--- src/rtl/tic_tac_toe_game_ctrl.sv ---
`default_nettype none
// +----------------------------------------------------------------------------+
// | Module      : tic_tac_toe_game_ctrl                                        |
// | Description : Tic-tac-toe board state, turn order, win/draw detection and  |
// |               winning-line blink mask for the display stage.               |
// | Revision    : 1.0 - initial release                                        |
// +----------------------------------------------------------------------------+
module tic_tac_toe_game_ctrl #(
  parameter int BLINK_DIV = 12_500_000
) (
  input  logic       CLOCK,
  input  logic       reset_n_in,
  input  logic [3:0] cell_cursor,
  input  logic       cell_enter,
  input  logic       new_game,
  output logic [8:0] grid_x,
  output logic [8:0] grid_o,
  output logic [8:0] grid_state_marked,
  output logic       player_o_turn,
  output logic [2:0] game_state,
  output logic [8:0] win_line,
  output logic [8:0] win_blink_mask,
  output logic       illegal_move,
  output logic [3:0] move_count
);

  typedef enum logic [2:0] {
    ST_PLAY  = 3'd0,
    ST_X_WON = 3'd1,
    ST_O_WON = 3'd2,
    ST_DRAW  = 3'd3
  } state_t;

  localparam int c_cnt_w = (BLINK_DIV > 1) ? $clog2(BLINK_DIV) : 1;
  localparam logic [c_cnt_w-1:0] c_cnt_max = c_cnt_w'(BLINK_DIV - 1);
  localparam logic [8:0] c_lines [0:7] = '{
    9'h007, 9'h038, 9'h1C0, 9'h049, 9'h092, 9'h124, 9'h111, 9'h054
  };

  state_t             r_state, w_state_nxt;
  logic [8:0]         r_grid_x, r_grid_o, r_win_line;
  logic [8:0]         w_grid_x_nxt, w_grid_o_nxt, w_win_line_nxt;
  logic               r_turn, r_first_o, r_blink_phase, r_illegal;
  logic               w_turn_nxt, w_first_o_nxt, w_blink_phase_nxt, w_illegal_nxt;
  logic [3:0]         r_move_count, w_move_count_nxt;
  logic [c_cnt_w-1:0] r_blink_cnt, w_blink_cnt_nxt;

  logic [8:0] w_cell, w_marked, w_mover_next, w_hit;
  logic       w_accept, w_won;

  assign w_marked = r_grid_x | r_grid_o;
  assign w_cell   = (cell_cursor <= 4'd8) ? (9'd1 << cell_cursor) : 9'd0;
  assign w_accept = cell_enter && (r_state == ST_PLAY) && (w_cell != 9'd0)
                    && ((w_cell & w_marked) == 9'd0);
  assign w_mover_next = r_turn ? (r_grid_o | w_cell) : (r_grid_x | w_cell);
  assign w_won = (r_state == ST_X_WON) || (r_state == ST_O_WON);

  always_comb begin
    w_hit = 9'd0;
    for (int i = 0; i < 8; i++) begin
      if ((w_mover_next & c_lines[i]) == c_lines[i]) w_hit = w_hit | c_lines[i];
    end
  end

  always_comb begin
    w_state_nxt       = r_state;
    w_grid_x_nxt      = r_grid_x;
    w_grid_o_nxt      = r_grid_o;
    w_win_line_nxt    = r_win_line;
    w_turn_nxt        = r_turn;
    w_first_o_nxt     = r_first_o;
    w_move_count_nxt  = r_move_count;
    w_blink_cnt_nxt   = r_blink_cnt;
    w_blink_phase_nxt = r_blink_phase;
    w_illegal_nxt     = 1'b0;
    if (new_game) begin
      // Starter alternates between games; a simultaneous move is dropped silently.
      w_state_nxt       = ST_PLAY;
      w_grid_x_nxt      = 9'd0;
      w_grid_o_nxt      = 9'd0;
      w_win_line_nxt    = 9'd0;
      w_move_count_nxt  = 4'd0;
      w_blink_cnt_nxt   = '0;
      w_blink_phase_nxt = 1'b0;
      w_first_o_nxt     = ~r_first_o;
      w_turn_nxt        = ~r_first_o;
    end else begin
      if (cell_enter && !w_accept) w_illegal_nxt = 1'b1;
      if (w_accept) begin
        if (r_turn) w_grid_o_nxt = w_mover_next;
        else        w_grid_x_nxt = w_mover_next;
        w_move_count_nxt = (r_move_count == 4'd9) ? 4'd9 : r_move_count + 4'd1;
        w_turn_nxt       = ~r_turn;
        if (w_hit != 9'd0) begin
          w_state_nxt    = r_turn ? ST_O_WON : ST_X_WON;
          w_win_line_nxt = w_hit;
        end else if (r_move_count == 4'd8) begin
          w_state_nxt = ST_DRAW;
        end
      end
      if (w_won) begin
        if (r_blink_cnt == c_cnt_max) begin
          w_blink_cnt_nxt   = '0;
          w_blink_phase_nxt = ~r_blink_phase;
        end else begin
          w_blink_cnt_nxt = r_blink_cnt + 1'b1;
        end
      end
    end
  end

  always_ff @(posedge CLOCK or negedge reset_n_in) begin
    if (!reset_n_in) begin
      r_state       <= ST_PLAY;
      r_grid_x      <= 9'd0;
      r_grid_o      <= 9'd0;
      r_win_line    <= 9'd0;
      r_turn        <= 1'b0;
      r_first_o     <= 1'b0;
      r_move_count  <= 4'd0;
      r_blink_cnt   <= '0;
      r_blink_phase <= 1'b0;
      r_illegal     <= 1'b0;
    end else begin
      r_state       <= w_state_nxt;
      r_grid_x      <= w_grid_x_nxt;
      r_grid_o      <= w_grid_o_nxt;
      r_win_line    <= w_win_line_nxt;
      r_turn        <= w_turn_nxt;
      r_first_o     <= w_first_o_nxt;
      r_move_count  <= w_move_count_nxt;
      r_blink_cnt   <= w_blink_cnt_nxt;
      r_blink_phase <= w_blink_phase_nxt;
      r_illegal     <= w_illegal_nxt;
    end
  end

  assign grid_x            = r_grid_x;
  assign grid_o            = r_grid_o;
  assign grid_state_marked = w_marked;
  assign player_o_turn     = r_turn;
  assign game_state        = r_state;
  assign win_line          = r_win_line;
  assign win_blink_mask    = r_blink_phase ? r_win_line : 9'd0;
  assign illegal_move      = r_illegal;
  assign move_count        = r_move_count;

endmodule
`default_nettype wire

--- config.mk ---
export PLATFORM = asap7
export DESIGN_NAME = tic_tac_toe_game_ctrl
export DESIGN_NICKNAME = d
export VERILOG_FILES = /design/src/rtl/tic_tac_toe_game_ctrl.sv
export SDC_FILE = /design/constraint.sdc
export NUM_CORES = 1
export LEC_CHECK = 0
export BUFFER_PORTS_ARGS = -buffer_cell BUFx2_ASAP7_75t_R
export CAP_MARGIN = 20
export CORE_MARGIN = 2
export CORE_UTILIZATION = 55
export CORNER = WC
export CTS_BUF_LIST = BUFx2_ASAP7_75t_R BUFx4_ASAP7_75t_R BUFx8_ASAP7_75t_R
export CTS_CLUSTER_DIAMETER = 40
export DETAILED_ROUTE_END_ITERATION = 7
export PLACE_DENSITY = 0.75
export RECOVER_POWER = 25
export SETUP_SLACK_MARGIN = 2.0
export SYNTH_ARGS = -nofsm -noshare
export SYNTH_HDL_FRONTEND = slang
export SYNTH_SLANG_ARGS = --single-unit
--- constraint.sdc ---
# times in ps, capacitances in fF
create_clock -name CLOCK -period 1180 [get_ports CLOCK]
set_input_delay 118 -clock CLOCK [delete_from_list [all_inputs] [get_ports CLOCK]]
set_output_delay 118 -clock CLOCK [all_outputs]
set_load 0.5 [all_outputs]
==> results of run 1 <==
[routing by layer]
layer	global-route usage, %	vias up
M1	-	1513
M2	16.7	2175
M3	12.7	276
M4	2.63	39
M5	2.07	0
M6	0	0
M7	0	-
[sequential cells by signal, summed over array words and instances, names as in the netlist]
name           flops
grid_o             9
grid_x             9
r_first_o          1
r_blink_phase      1
r_blink_cnt       24
move_count         4
win_line           9
game_state         2
player_o_turn      1
illegal_move       1
[power by group]
part	switching (mW)	total (mW)	internal, mW
clock network	0.0208	0.0300	0.00925
logic	0.0409	0.0824	0.0410
registers	0.0137	0.0609	0.0471
total	0.0753	0.173	0.0974
[worst max-delay path, stage by stage (launching register included)]
cell and delay [ps]:
DFFASRHQNx1 149, INVx1 97, AO21x1 70, AO221x1 62, AND4x1 64, AO32x1 115, INVx1 70, OAI21x1 28
[worst paths after layout]
kind	cells past startpoint	start	end	slack (ps)
worst min-delay path	2	cell_enter	illegal_move	36
max in group asynchronous	2	reset_n_in	grid_x[3]	917
worst min register to register	1	win_line[6]	win_line[6]	89
min in group asynchronous	1	reset_n_in	grid_o[7]	64
worst max register to register	7	player_o_turn	win_line[2]	491
worst max-delay path	7	player_o_turn	win_line[2]	491
[final cells by class]
| type | instances | area share (%) |
|---|---|---|
| clock buffer | 9 | 1.03 |
| clock inverter | 7 | 1.47 |
| inverter | 50 | 3.45 |
| multi-input combinational | 262 | 42.7 |
| sequential | 61 | 36.4 |
| tap | 72 | 3.31 |
| tie | 62 | 4.27 |
| timing repair buffer | 64 | 7.35 |
[logic make-up after synthesis]
| group | count (synthesis) |
|---|---|
| DFF | 61 |
| buffers and inverters | 74 |
| other | 2 |
| and+or+nand+nor | 160 |
| AOI/OAI and AO/OA | 88 |
| xor gates and xnor gates | 14 |
[synthesized netlist by cell type]
library cell / n / area share (%)
DFFASRHQNx1: 61 / 42
INVx1: 50 / 4.0
AO21x1: 37 / 5.9
NOR2x1: 35 / 5.6
AND2x2: 24 / 3.9
AND3x1: 21 / 3.4
NAND2x1: 21 / 3.4
OR3x1: 19 / 3.0
BUFx2: 13 / 1.7
OAI21x1: 13 / 2.8
AOI21x1: 12 / 2.6
OR4x1: 12 / 2.2
BUFx3: 9 / 1.4
XOR2x2: 8 / 2.4
AND4x1: 7 / 1.3
OR2x2: 7 / 1.1
XNOR2x2: 6 / 1.8
AO222x2: 5 / 1.6
AOI211x1: 5 / 1.6
OA21x2: 5 / 0.94
AO221x1: 4 / 1.1
OA211x2: 4 / 0.86
OR4x2: 4 / 0.86
NAND3x1: 3 / 0.88
BUFx6f: 2 / 0.53
NOR3x1: 2 / 0.59
OR5x1: 2 / 0.43
AND3x2: 1 / 0.19
AND5x1: 1 / 0.21
AO22x1: 1 / 0.24
AO32x1: 1 / 0.21
OA221x2: 1 / 0.43
OR5x2: 1 / 0.24
TIEHIx1: 1 / 0.080
TIELOx1: 1 / 0.080
[per-stage QoR]
| step | power [mW] | setup WS, ps | hold WS (ps) |
|---|---|---|---|
| CTS | 0.174 | 499 | 35.1 |
| detailed placement | 0.144 | 486 | 92.0 |
| global route | 0.181 | 465 | 27.6 |
| floorplan | 0.124 | 597 | 85.7 |
| finish | 0.173 | 491 | 35.7 |
| global placement | 0.143 | 497 | 90.5 |
==> run_results.csv, run 1 <==
group,metric,value,unit
detailed_routing,dr_wl_m4,131,um
yosys,syn_area,54.5,sq um
clock_network,cts_made_buffers,9,
detailed_routing,first_iter_violations,125,
worst_setup_path,cp.required,1244,ps
sta,slew_headroom,19.0,%
cells_and_area,antenna-diode-count,0,
clock_network,clk_latency,100,ps
sta,clock_skew,12.6,ps
detailed_routing,wl_m3,506,um
worst_setup_path,cp.arrival,752,ps
clock_network,post_cts_resized,0,
floorplanning,die_w,14.0,um
floorplanning,start_util,56.8,%
yosys,ys_types,35,
placement,place_congestion,0.571,
clock_network,cts_tree,"built",
cells_and_area,nNetsFinal,518,
placement,port_buffers,60,
placement,placed_cells_incl_taps,571,
worst_setup_path,cp-start-kind,"register",
cells_and_area,drive_gt1_share,28.3,%
floorplanning,coreArea,96.1,sq um
clock_network,cts_htree_levels,3,
clock_network,ctsHoldBuffers,0,
worst_hold_path,hp-class,"in -> reg",
grt,grt_pass1_vias,3596,
detailed_routing,wl_m2,444,um
cells_and_area,ff_latch_area,23.1,sq um
clock_network,cts_num_sinks,61,
sta,worstMarginPinSlew,259,ps
power_and_ir_drop,p_leak,642,nW
detailed_routing,routed_via_density,6.82,
floorplanning,rows,36,
cells_and_area,layout_common_cells,"BUFx2 (73), DFFASRHQNx1 (61), TIEHIx1 (61), INVx1 (50), AO21x1 (37)",
detailed_routing,routedWlPerCell,1.91,um
clock_network,cts.clk_slew.worst_paths,65,ps
status,status,"finished clean",
cells_and_area,final_area,63.5,sq um
sta,setup_tns,0,ps
power_and_ir_drop,power_density,2730,nW/um^2
cells_and_area,finalNonFillerCells,587,
yosys,yosysWarnings,1,
cells_and_area,final_common_cell,"BUFx2",
sta,clock.fmax,1450,MHz
cells_and_area,nFillCells,546,
yosys,synth_comb_area_leader,"simple AND/OR/NAND/NOR gates",
sta,setup_viol,0,
detailed_routing,drc_errors,0,
detailed_routing,highest_layer,"M5",
worst_setup_path,crit_type,"reg -> reg",
grt,grt_max_degree,40,
detailed_routing,postRouteAntennaNets,0,
sta,rsz0062_at_grt,"false",
sta,hold_viol,0,
grt,grt_pass1_wl,1800,um
sta,fin_crit_sh,58.4,%
detailed_routing,firstDrtPassIters,4,
detailed_routing,totalWireLength,1120,um
sta,finalMaxSlewViolations,0,
worst_setup_path,end_kind,"register",
floorplanning,die_h,14.0,um
cells_and_area,fin_util,66.1,%
yosys,ys_ff_latch,61,
floorplanning,pin_count,62,
clock_network,cts_max_path_buffers,2,
floorplanning,die-area,195,sq um
yosys,postSynthAreaPerCell,0.137,sq um
worst_setup_path,worstPathMaxFanout,16,
clock_network,cts_root_buf,"BUFx2",
clock_network,cts_setup_buffers,0,
yosys,synthXorXnorAreaFrac,4.12,%
sta,layout_min_cycle_time,689,ps
yosys,synth_compound_area_share,18.2,%
yosys,synthAdderAreaFrac,0,%
yosys,synth-simple-area-share,27.3,%
grt,grt_overflow,0,
yosys,yosysSeqAreaShare,42.4,%
job,drv_cap,0,
placement,placed_area,61.9,sq um
yosys,synthCells,399,
grt,grt_use_total,6.94,%
detailed_routing,vias,4003,
cells_and_area,area_delta_synth_final,16.4,%
power_and_ir_drop,ir_drop,1150,uV
cells_and_area,multi_input_area,27.1,sq um
placement,dp_hpwl,853,um
Power figures use the tool's default switching activity.
==> run 2: changes to the inputs <==
--- a/config.mk
+++ b/config.mk
@@ -8,12 +8,12 @@
 export BUFFER_PORTS_ARGS = -buffer_cell BUFx2_ASAP7_75t_R
 export CAP_MARGIN = 20
 export CORE_MARGIN = 2
-export CORE_UTILIZATION = 55
+export CORE_UTILIZATION = 54
 export CORNER = WC
 export CTS_BUF_LIST = BUFx2_ASAP7_75t_R BUFx4_ASAP7_75t_R BUFx8_ASAP7_75t_R
 export CTS_CLUSTER_DIAMETER = 40
 export DETAILED_ROUTE_END_ITERATION = 7
-export PLACE_DENSITY = 0.75
+export PLACE_DENSITY = 0.76
 export RECOVER_POWER = 25
 export SETUP_SLACK_MARGIN = 2.0
 export SYNTH_ARGS = -nofsm -noshare
==> constraint.sdc (replaced) <==
# times in ps, capacitances in fF
create_clock -name CLOCK -period 625 [get_ports CLOCK]
set_input_delay 62.5 -clock CLOCK [delete_from_list [all_inputs] [get_ports CLOCK]]
set_output_delay 62.5 -clock CLOCK [all_outputs]
set_load 0.5 [all_outputs]
==> run 2 against run 1 <==
Power rose by 88%. Global-route usage up 0.17 points. Sequential cell count unchanged. Final area up 0.78%. Routed wire length up 2.1%. Combinational power increased by 99%. First-iteration DRC count decreased by 17%. Critical path depth stayed put. Sequential power up 82%. Largest power group unchanged. Count of clock-buffer cells in the layout grew 2.
==> run_results.csv, run 2 (synthesis gave the netlist of run 1 again) <==
group,metric,value,unit
floorplanning,start_util,56.1,%
floorplanning,die-area,197,sq um
clock_network,cts_made_buffers,9,
detailed_routing,firstDrtPassIters,4,
floorplanning,die_h,14.0,um
sta,clock_skew,10.1,ps
placement,place_ws,26.2,ps
sta,fin_crit_sh,93.8,%
cells_and_area,drive_gt1_share,30.0,%
clock_network,cts.clk_slew.worst_paths,49,ps
worst_setup_path,r2r-start,"r_blink_cnt[7]",
detailed_routing,totalWireLength,1140,um
sta,finalMaxSlewViolations,0,
detailed_routing,postRouteAntennaNets,0,
detailed_routing,first_iter_violations,104,
worst_setup_path,crit_chain,"OR5x1, OR4x1, OR2x2, OR4x2, OR3x1, OR2x2, AOI21x1",
cells_and_area,layout_common_cells,"BUFx2 (86), DFFASRHQNx1 (61), TIEHIx1 (61), INVx1 (50), AO21x1 (37)",
sta,clock.fmax,1710,MHz
cells_and_area,final_common_cell,"BUFx2",
sta,worstMarginPinSlew,317,ps
cells_and_area,nFillCells,573,
floorplanning,die_w,14.0,um
status,status,"finished clean",
sta,rsz0062_at_grt,"false",
worst_setup_path,cp.arrival,648,ps
sta,setup_tns,0,ps
placement,port_buffers,60,
worst_setup_path,end_kind,"register",
worst_setup_path,crit_slowest_cell,"DFFASRHQNx1",
sta,setup_ws,39.0,ps
worst_setup_path,cp-endpoint,"r_blink_cnt[21]",
worst_setup_path,worstPathMaxFanout,6,
worst_setup_path,critPathMostFrequentCell,"OR2x2",
clock_network,cts_max_path_buffers,2,
power_and_ir_drop,power_density,5090,nW/um^2
worst_hold_path,hp-class,"in -> reg",
grt,grt_max_degree,47,
clock_network,clk_latency,95,ps
cells_and_area,area_delta_synth_final,17.3,%
floorplanning,pin_count,62,
placement,dp_hpwl,873,um
detailed_routing,drc_errors,0,
power_and_ir_drop,p_leak,651,nW
clock_network,cts_setup_buffers,0,
worst_setup_path,r2r_end,"r_blink_cnt[21]",
job,drv_cap,0,
grt,grt_overflow,0,
grt,grt_pass1_vias,3790,
worst_setup_path,cp-start-kind,"register",
cells_and_area,largest_reg_flops,24,
floorplanning,coreArea,97.1,sq um
sta,setup_viol,0,
worst_setup_path,cp.required,687,ps
worst_setup_path,crit_path_start,"r_blink_cnt[7]",
clock_network,cts_tree,"built",
cells_and_area,ff_latch_area,23.1,sq um
sta,slew_headroom,0.975,%
worst_setup_path,crit_type,"reg -> reg",
detailed_routing,routed_via_density,6.83,
cells_and_area,multi_input_area,27.1,sq um
power_and_ir_drop,ir_drop,1960,uV
detailed_routing,routedWlPerCell,1.91,um
cells_and_area,antenna-diode-count,0,
cells_and_area,nNetsFinal,530,
clock_network,cts_root_buf,"BUFx2",
floorplanning,rows,36,
cells_and_area,top_register,"r_blink_cnt",
clock_network,cts_num_sinks,61,
sta,hold_viol,0,
clock_network,cts_htree_levels,3,
worst_setup_path,r2r_slack,39,ps
detailed_routing,vias,4083,
grt,grt_use_total,7.11,%
worst_setup_path,rr_worst_depth,7,
grt,grt_pass1_wl,1860,um
sta,layout_min_cycle_time,586,ps
worst_setup_path,slowest_delay,122,ps
placement,place_congestion,0.569,
run 2: cell count changes in the layout (fill, tap and decap cells not counted), sizes merged:
cell     before  now
BUF          73   87
INV          56   54
CKINVDC       1    0
run 2: area by class of cell:
type / instances / share of cell area, %
Clock inverter: 4 / 0.456
Clock buffer: 11 / 1.41
Multi-Input combinational cell: 262 / 42.4
Tap cell: 72 / 3.28
Tie cell: 62 / 4.24
Inverter: 50 / 3.42
Sequential cell: 61 / 36.2
Timing Repair Buffer: 76 / 8.66
run 2: metal layers:
layer	global-route usage (%)	wire, um	vias up
M1	-	-	1536
M2	16.4	418	2212
M3	13.5	539	297
M4	3.10	148	38
M5	1.80	36	0
M6	0	0	0
M7	0	0	-
run 2: worst min path at each step:
stage,from,endpoint,depth (start not counted),slack (ps)
global route,cell_enter,illegal_move,3,8
global placement,win_line[6],win_line[6],1,90
CTS,cell_enter,illegal_move,3,13
finish,cell_enter,illegal_move,3,13
floorplan,reset_n_in,game_state[0],0,34
detailed placement,win_line[0],win_line[0],1,91
run 2: what timing repair did:
item,in CTS,in global routing
resized for setup,0,1
hold endpoints to repair,10,0
endpoints found under the setup margin,0,9
hold buffers,2,0
run 2: critical path: cells and delay by family, from the launching register on:
kind | cells | cell delay [ps]
AOI/OAI and AO/OA | 1 | 18
DFF | 1 | 122
and+or+nand+nor | 6 | 411
run 2: power by group:
group          internal, mW  total, mW  switching (mW)  leakage (nW)
clock                0.0187     0.0511          0.0324          17.0
sequential           0.0891      0.111          0.0217           118
combinational        0.0808      0.164          0.0823           516
run 2: per-stage QoR:
stage	hold slack (ps)	instances	power [mW]	instance area (sq um)	utilization, %
global route	8.05	598	0.342	64.0	65.9
CTS	13.1	598	0.327	64.0	65.9
floorplan	34.3	459	0.233	57.1	-
finish	12.7	598	0.326	64.0	65.9
detailed placement	91.5	581	0.277	62.6	64.5
global placement	90.3	581	0.275	62.6	64.5
==> run 3: changes to the inputs <==
--- a/config.mk
+++ b/config.mk
@@ -5,6 +5,7 @@
 export SDC_FILE = /design/constraint.sdc
 export NUM_CORES = 1
 export LEC_CHECK = 0
+export ABC_AREA = 1
 export BUFFER_PORTS_ARGS = -buffer_cell BUFx2_ASAP7_75t_R
 export CAP_MARGIN = 20
 export CORE_MARGIN = 2
==> run 3 against run 2 <==
The run now ends with slew limit unresolved. Critical path depth increased by 6. Die area increased by 11%. Combinational power increased by 22%. Largest power group unchanged. Highest routed layer unchanged. Via count increased by 10%. Sequential share of layout area decreased by 4.4 points. Synthesized cell count increased by 25%. Clock power increased by 20%. Critical endpoint is now win_line[1]. Setup slack improved by 6.5 ps. Hold slack improved by 19 ps. Non-clock buffer count decreased by 8. Core utilization decreased by 1.3 points. Clock skew decreased by 4.0 ps.
==> run_results.csv, run 3 <==
group,metric,value,unit
worst_setup_path,r2r-start,"player_o_turn",
clock_network,clk_latency,90,ps
worst_setup_path,cp-start-kind,"register",
detailed_routing,wl_m3,588,um
sta,setup_viol,0,
detailed_routing,postRouteAntennaNets,0,
sta,layout_min_cycle_time,580,ps
placement,placed_area,71.2,sq um
power_and_ir_drop,clock_power_share,16.3,%
sta,clock.fmax,1730,MHz
sta,slew_headroom,-1.23,%
status,status,"finished with violations",
sta,setup_tns,0,ps
detailed_routing,vias,4502,
detailed_routing,routedWlPerCell,1.82,um
cells_and_area,drive_gt1_share,22.0,%
worst_hold_path,min_from,"cell_enter",
sta,hold_viol,0,
placement,dp_hpwl,1030,um
worst_setup_path,r2r_end,"win_line[1]",
grt,grt_use_total,7.38,%
power_and_ir_drop,ir_drop,2560,uV
floorplanning,start_util,55.9,%
worst_setup_path,end_kind,"register",
sta,rsz0062_at_grt,"false",
clock_network,cts.clk_slew.worst_paths,31,ps
yosys,yosysWarnings,1,
floorplanning,die-area,219,sq um
worst_hold_path,hp-class,"in -> reg",
job,drv_cap,0,
power_and_ir_drop,p_seq_share,30.1,%
floorplanning,die_h,14.8,um
power_and_ir_drop,power_density,5140,nW/um^2
worst_setup_path,crit_type,"reg -> reg",
clock_network,cts_max_path_buffers,2,
detailed_routing,first_iter_violations,123,
yosys,synth.area.top_cells,"DFFASRHQNx1 (37%), NAND2x1 (12%), NOR2x1 (11%)",
cells_and_area,top_register,"r_blink_cnt",
detailed_routing,wl_m2,510,um
sta,setup_ws,45.5,ps
sta,fin_crit_sh,92.7,%
clock_network,cts_htree_levels,3,
grt,grt_overflow,0,
placement,port_buffers,60,
yosys,synthArstFlopShare,100,%
clock_network,cts_root_buf,"BUFx4",
worst_setup_path,r2r_slack,45,ps
power_and_ir_drop,p_int,0.195,mW
placement,place_congestion,0.575,
detailed_routing,dr_wl_m4,132,um
floorplanning,coreArea,113,sq um
detailed_routing,drc_errors,0,
yosys,post-synth-top-count-cell,"NAND2x1",
grt,grt_max_degree,48,
floorplanning,rows,39,
yosys,ys_ff_latch,61,
cells_and_area,nFillCells,636,
worst_setup_path,cp.required,682,ps
placement,place_ws,52.7,ps
cells_and_area,final_area,72.7,sq um
floorplanning,die_w,14.8,um
sta,clock_skew,6.14,ps
clock_network,cts_tree,"built",
worst_setup_path,cp.arrival,636,ps
power_and_ir_drop,p_leak,737,nW
power_and_ir_drop,p_comb_share,53.6,%
sta,worstMarginPinSlew,324,ps
yosys,postSynthAreaPerCell,0.126,sq um
cells_and_area,largest_reg_flops,24,
sta,finalMaxSlewViolations,31,
detailed_routing,routed_via_density,6.39,
status,violations,"slew limit",
worst_setup_path,worstPathMaxFanout,17,
cells_and_area,final_common_cell,"NAND2x1",
worst_hold_path,hold_end,"illegal_move",
detailed_routing,firstDrtPassIters,4,
cells_and_area,area_delta_synth_final,15.5,%
yosys,synth_top_area_cell,"DFFASRHQNx1",
power_and_ir_drop,switching_share,47.6,%
floorplanning,pin_count,62,
sta,holdWs,32.0,ps
yosys,yosysSeqAreaShare,36.7,%
worst_setup_path,rr_worst_depth,13,
cells_and_area,nNetsFinal,630,
power_and_ir_drop,p_switching,0.178,mW
yosys,syn_area,62.9,sq um
yosys,synthCells,500,
detailed_routing,totalWireLength,1280,um
yosys,ys_types,37,
clock_network,cts_num_sinks,61,
yosys,netlist.area_leader.share,36.7,%
yosys,synth-main-ff-cell,"DFFASRHQNx1",
worst_hold_path,hold_depth,3,
cells_and_area,layout_common_cells,"NAND2x1 (85), NOR2x1 (82), INVx1 (68), BUFx2 (68)",
grt,grt_pass1_vias,4226,
cells_and_area,finalNonFillerCells,705,
placement,placed_cells_incl_taps,688,
grt,grt_pass1_wl,2090,um
cells_and_area,antenna-diode-count,0,
yosys,synth_common_cells,"NAND2x1 (85), NOR2x1 (82), INVx1 (68)",
clock_network,cts_made_buffers,9,
==> run 3: metrics by stage <==
| stage | util, % | total power [mW] |
|---|---|---|
| 3_3_place_gp | 63.2 | 0.313 |
| 5_1_grt | 64.6 | 0.393 |
| 4_1_cts | 64.5 | 0.376 |
| 2_1_floorplan | - | 0.270 |
| 3_5_place_dp | 63.2 | 0.316 |
| 6_report | 64.6 | 0.374 |
==> run 3: power by group through the flow <==
stage	clock network (mW)	registers [mW]	logic, mW
after global placement	0	0.114	0.199
after CTS	0.0617	0.113	0.202
after detailed placement	0	0.114	0.202
after global routing	0.0647	0.114	0.213
after floorplan	0	0.109	0.161
final	0.0611	0.112	0.200
==> run 3: layer usage <==
| layer | vias up | GRT usage [%] | part of all wire [%] |
|---|---|---|---|
| M1 | 1754 | - | - |
| M2 | 2428 | 17.4 | 40 |
| M3 | 275 | 13.7 | 46 |
| M4 | 45 | 2.61 | 10 |
| M5 | 0 | 2.60 | 3.8 |
| M6 | 0 | 0 | 0 |
| M7 | - | 0 | 0 |
==> run 3: kinds of logic after synthesis <==
logic type                count (synthesis)  share of synthesized area, %
buffers and inverters                    92                          8.08
AOI/OAI and AO/OA                        91                          16.1
xor gates and xnor gates                  6                          1.53
and+or+nand+nor                         248                          37.4
DFF                                      61                          36.7
other                                     2                         0.139
==> run 3: layout make-up <==
cell class | count | area [sq um] | share of cell area (%)
Tie cell | 62 | 2.71 | 3.73
Multi-Input combinational cell | 345 | 34.6 | 47.6
Sequential cell | 61 | 23.1 | 31.8
Clock buffer | 12 | 1.24 | 1.70
Inverter | 75 | 3.44 | 4.73
Tap cell | 78 | 2.27 | 3.13
Timing Repair Buffer | 68 | 5.02 | 6.90
Clock inverter | 4 | 0.277 | 0.381
==> run 3: worst max-delay path by stage <==
stage / from / to / slack [ps] / cells past startpoint
finish: player_o_turn / win_line[1] / 45 / 13
global placement: player_o_turn / win_line[1] / 68 / 13
global route: player_o_turn / win_line[1] / 14 / 13
detailed placement: player_o_turn / win_line[5] / 53 / 13
floorplan: player_o_turn / win_line[8] / 82 / 12
CTS: player_o_turn / win_line[1] / 48 / 13
==> run 3: worst max-delay path, stage by stage (launching register included) <==
cell and delay (ps):
DFFASRHQNx1 95, BUFx3 62, INVx3 40, NAND2x1 28
NAND2x1 24, NAND2x1 28, NAND2x1 40, NOR2x1 34
NOR2x1 25, NAND3x1 20, OAI21x1 35, BUFx5 68
NAND2x1 26, OAI21x1 15
==> run 3: what timing repair did <==
| item | in CTS | in global routing |
|---|---|---|
| hold buffers | 0 | 1 |
| endpoints found under the hold margin | 0 | 1 |
| setup buffers | 0 | 0 |
| gates resized for setup | 0 | 0 |
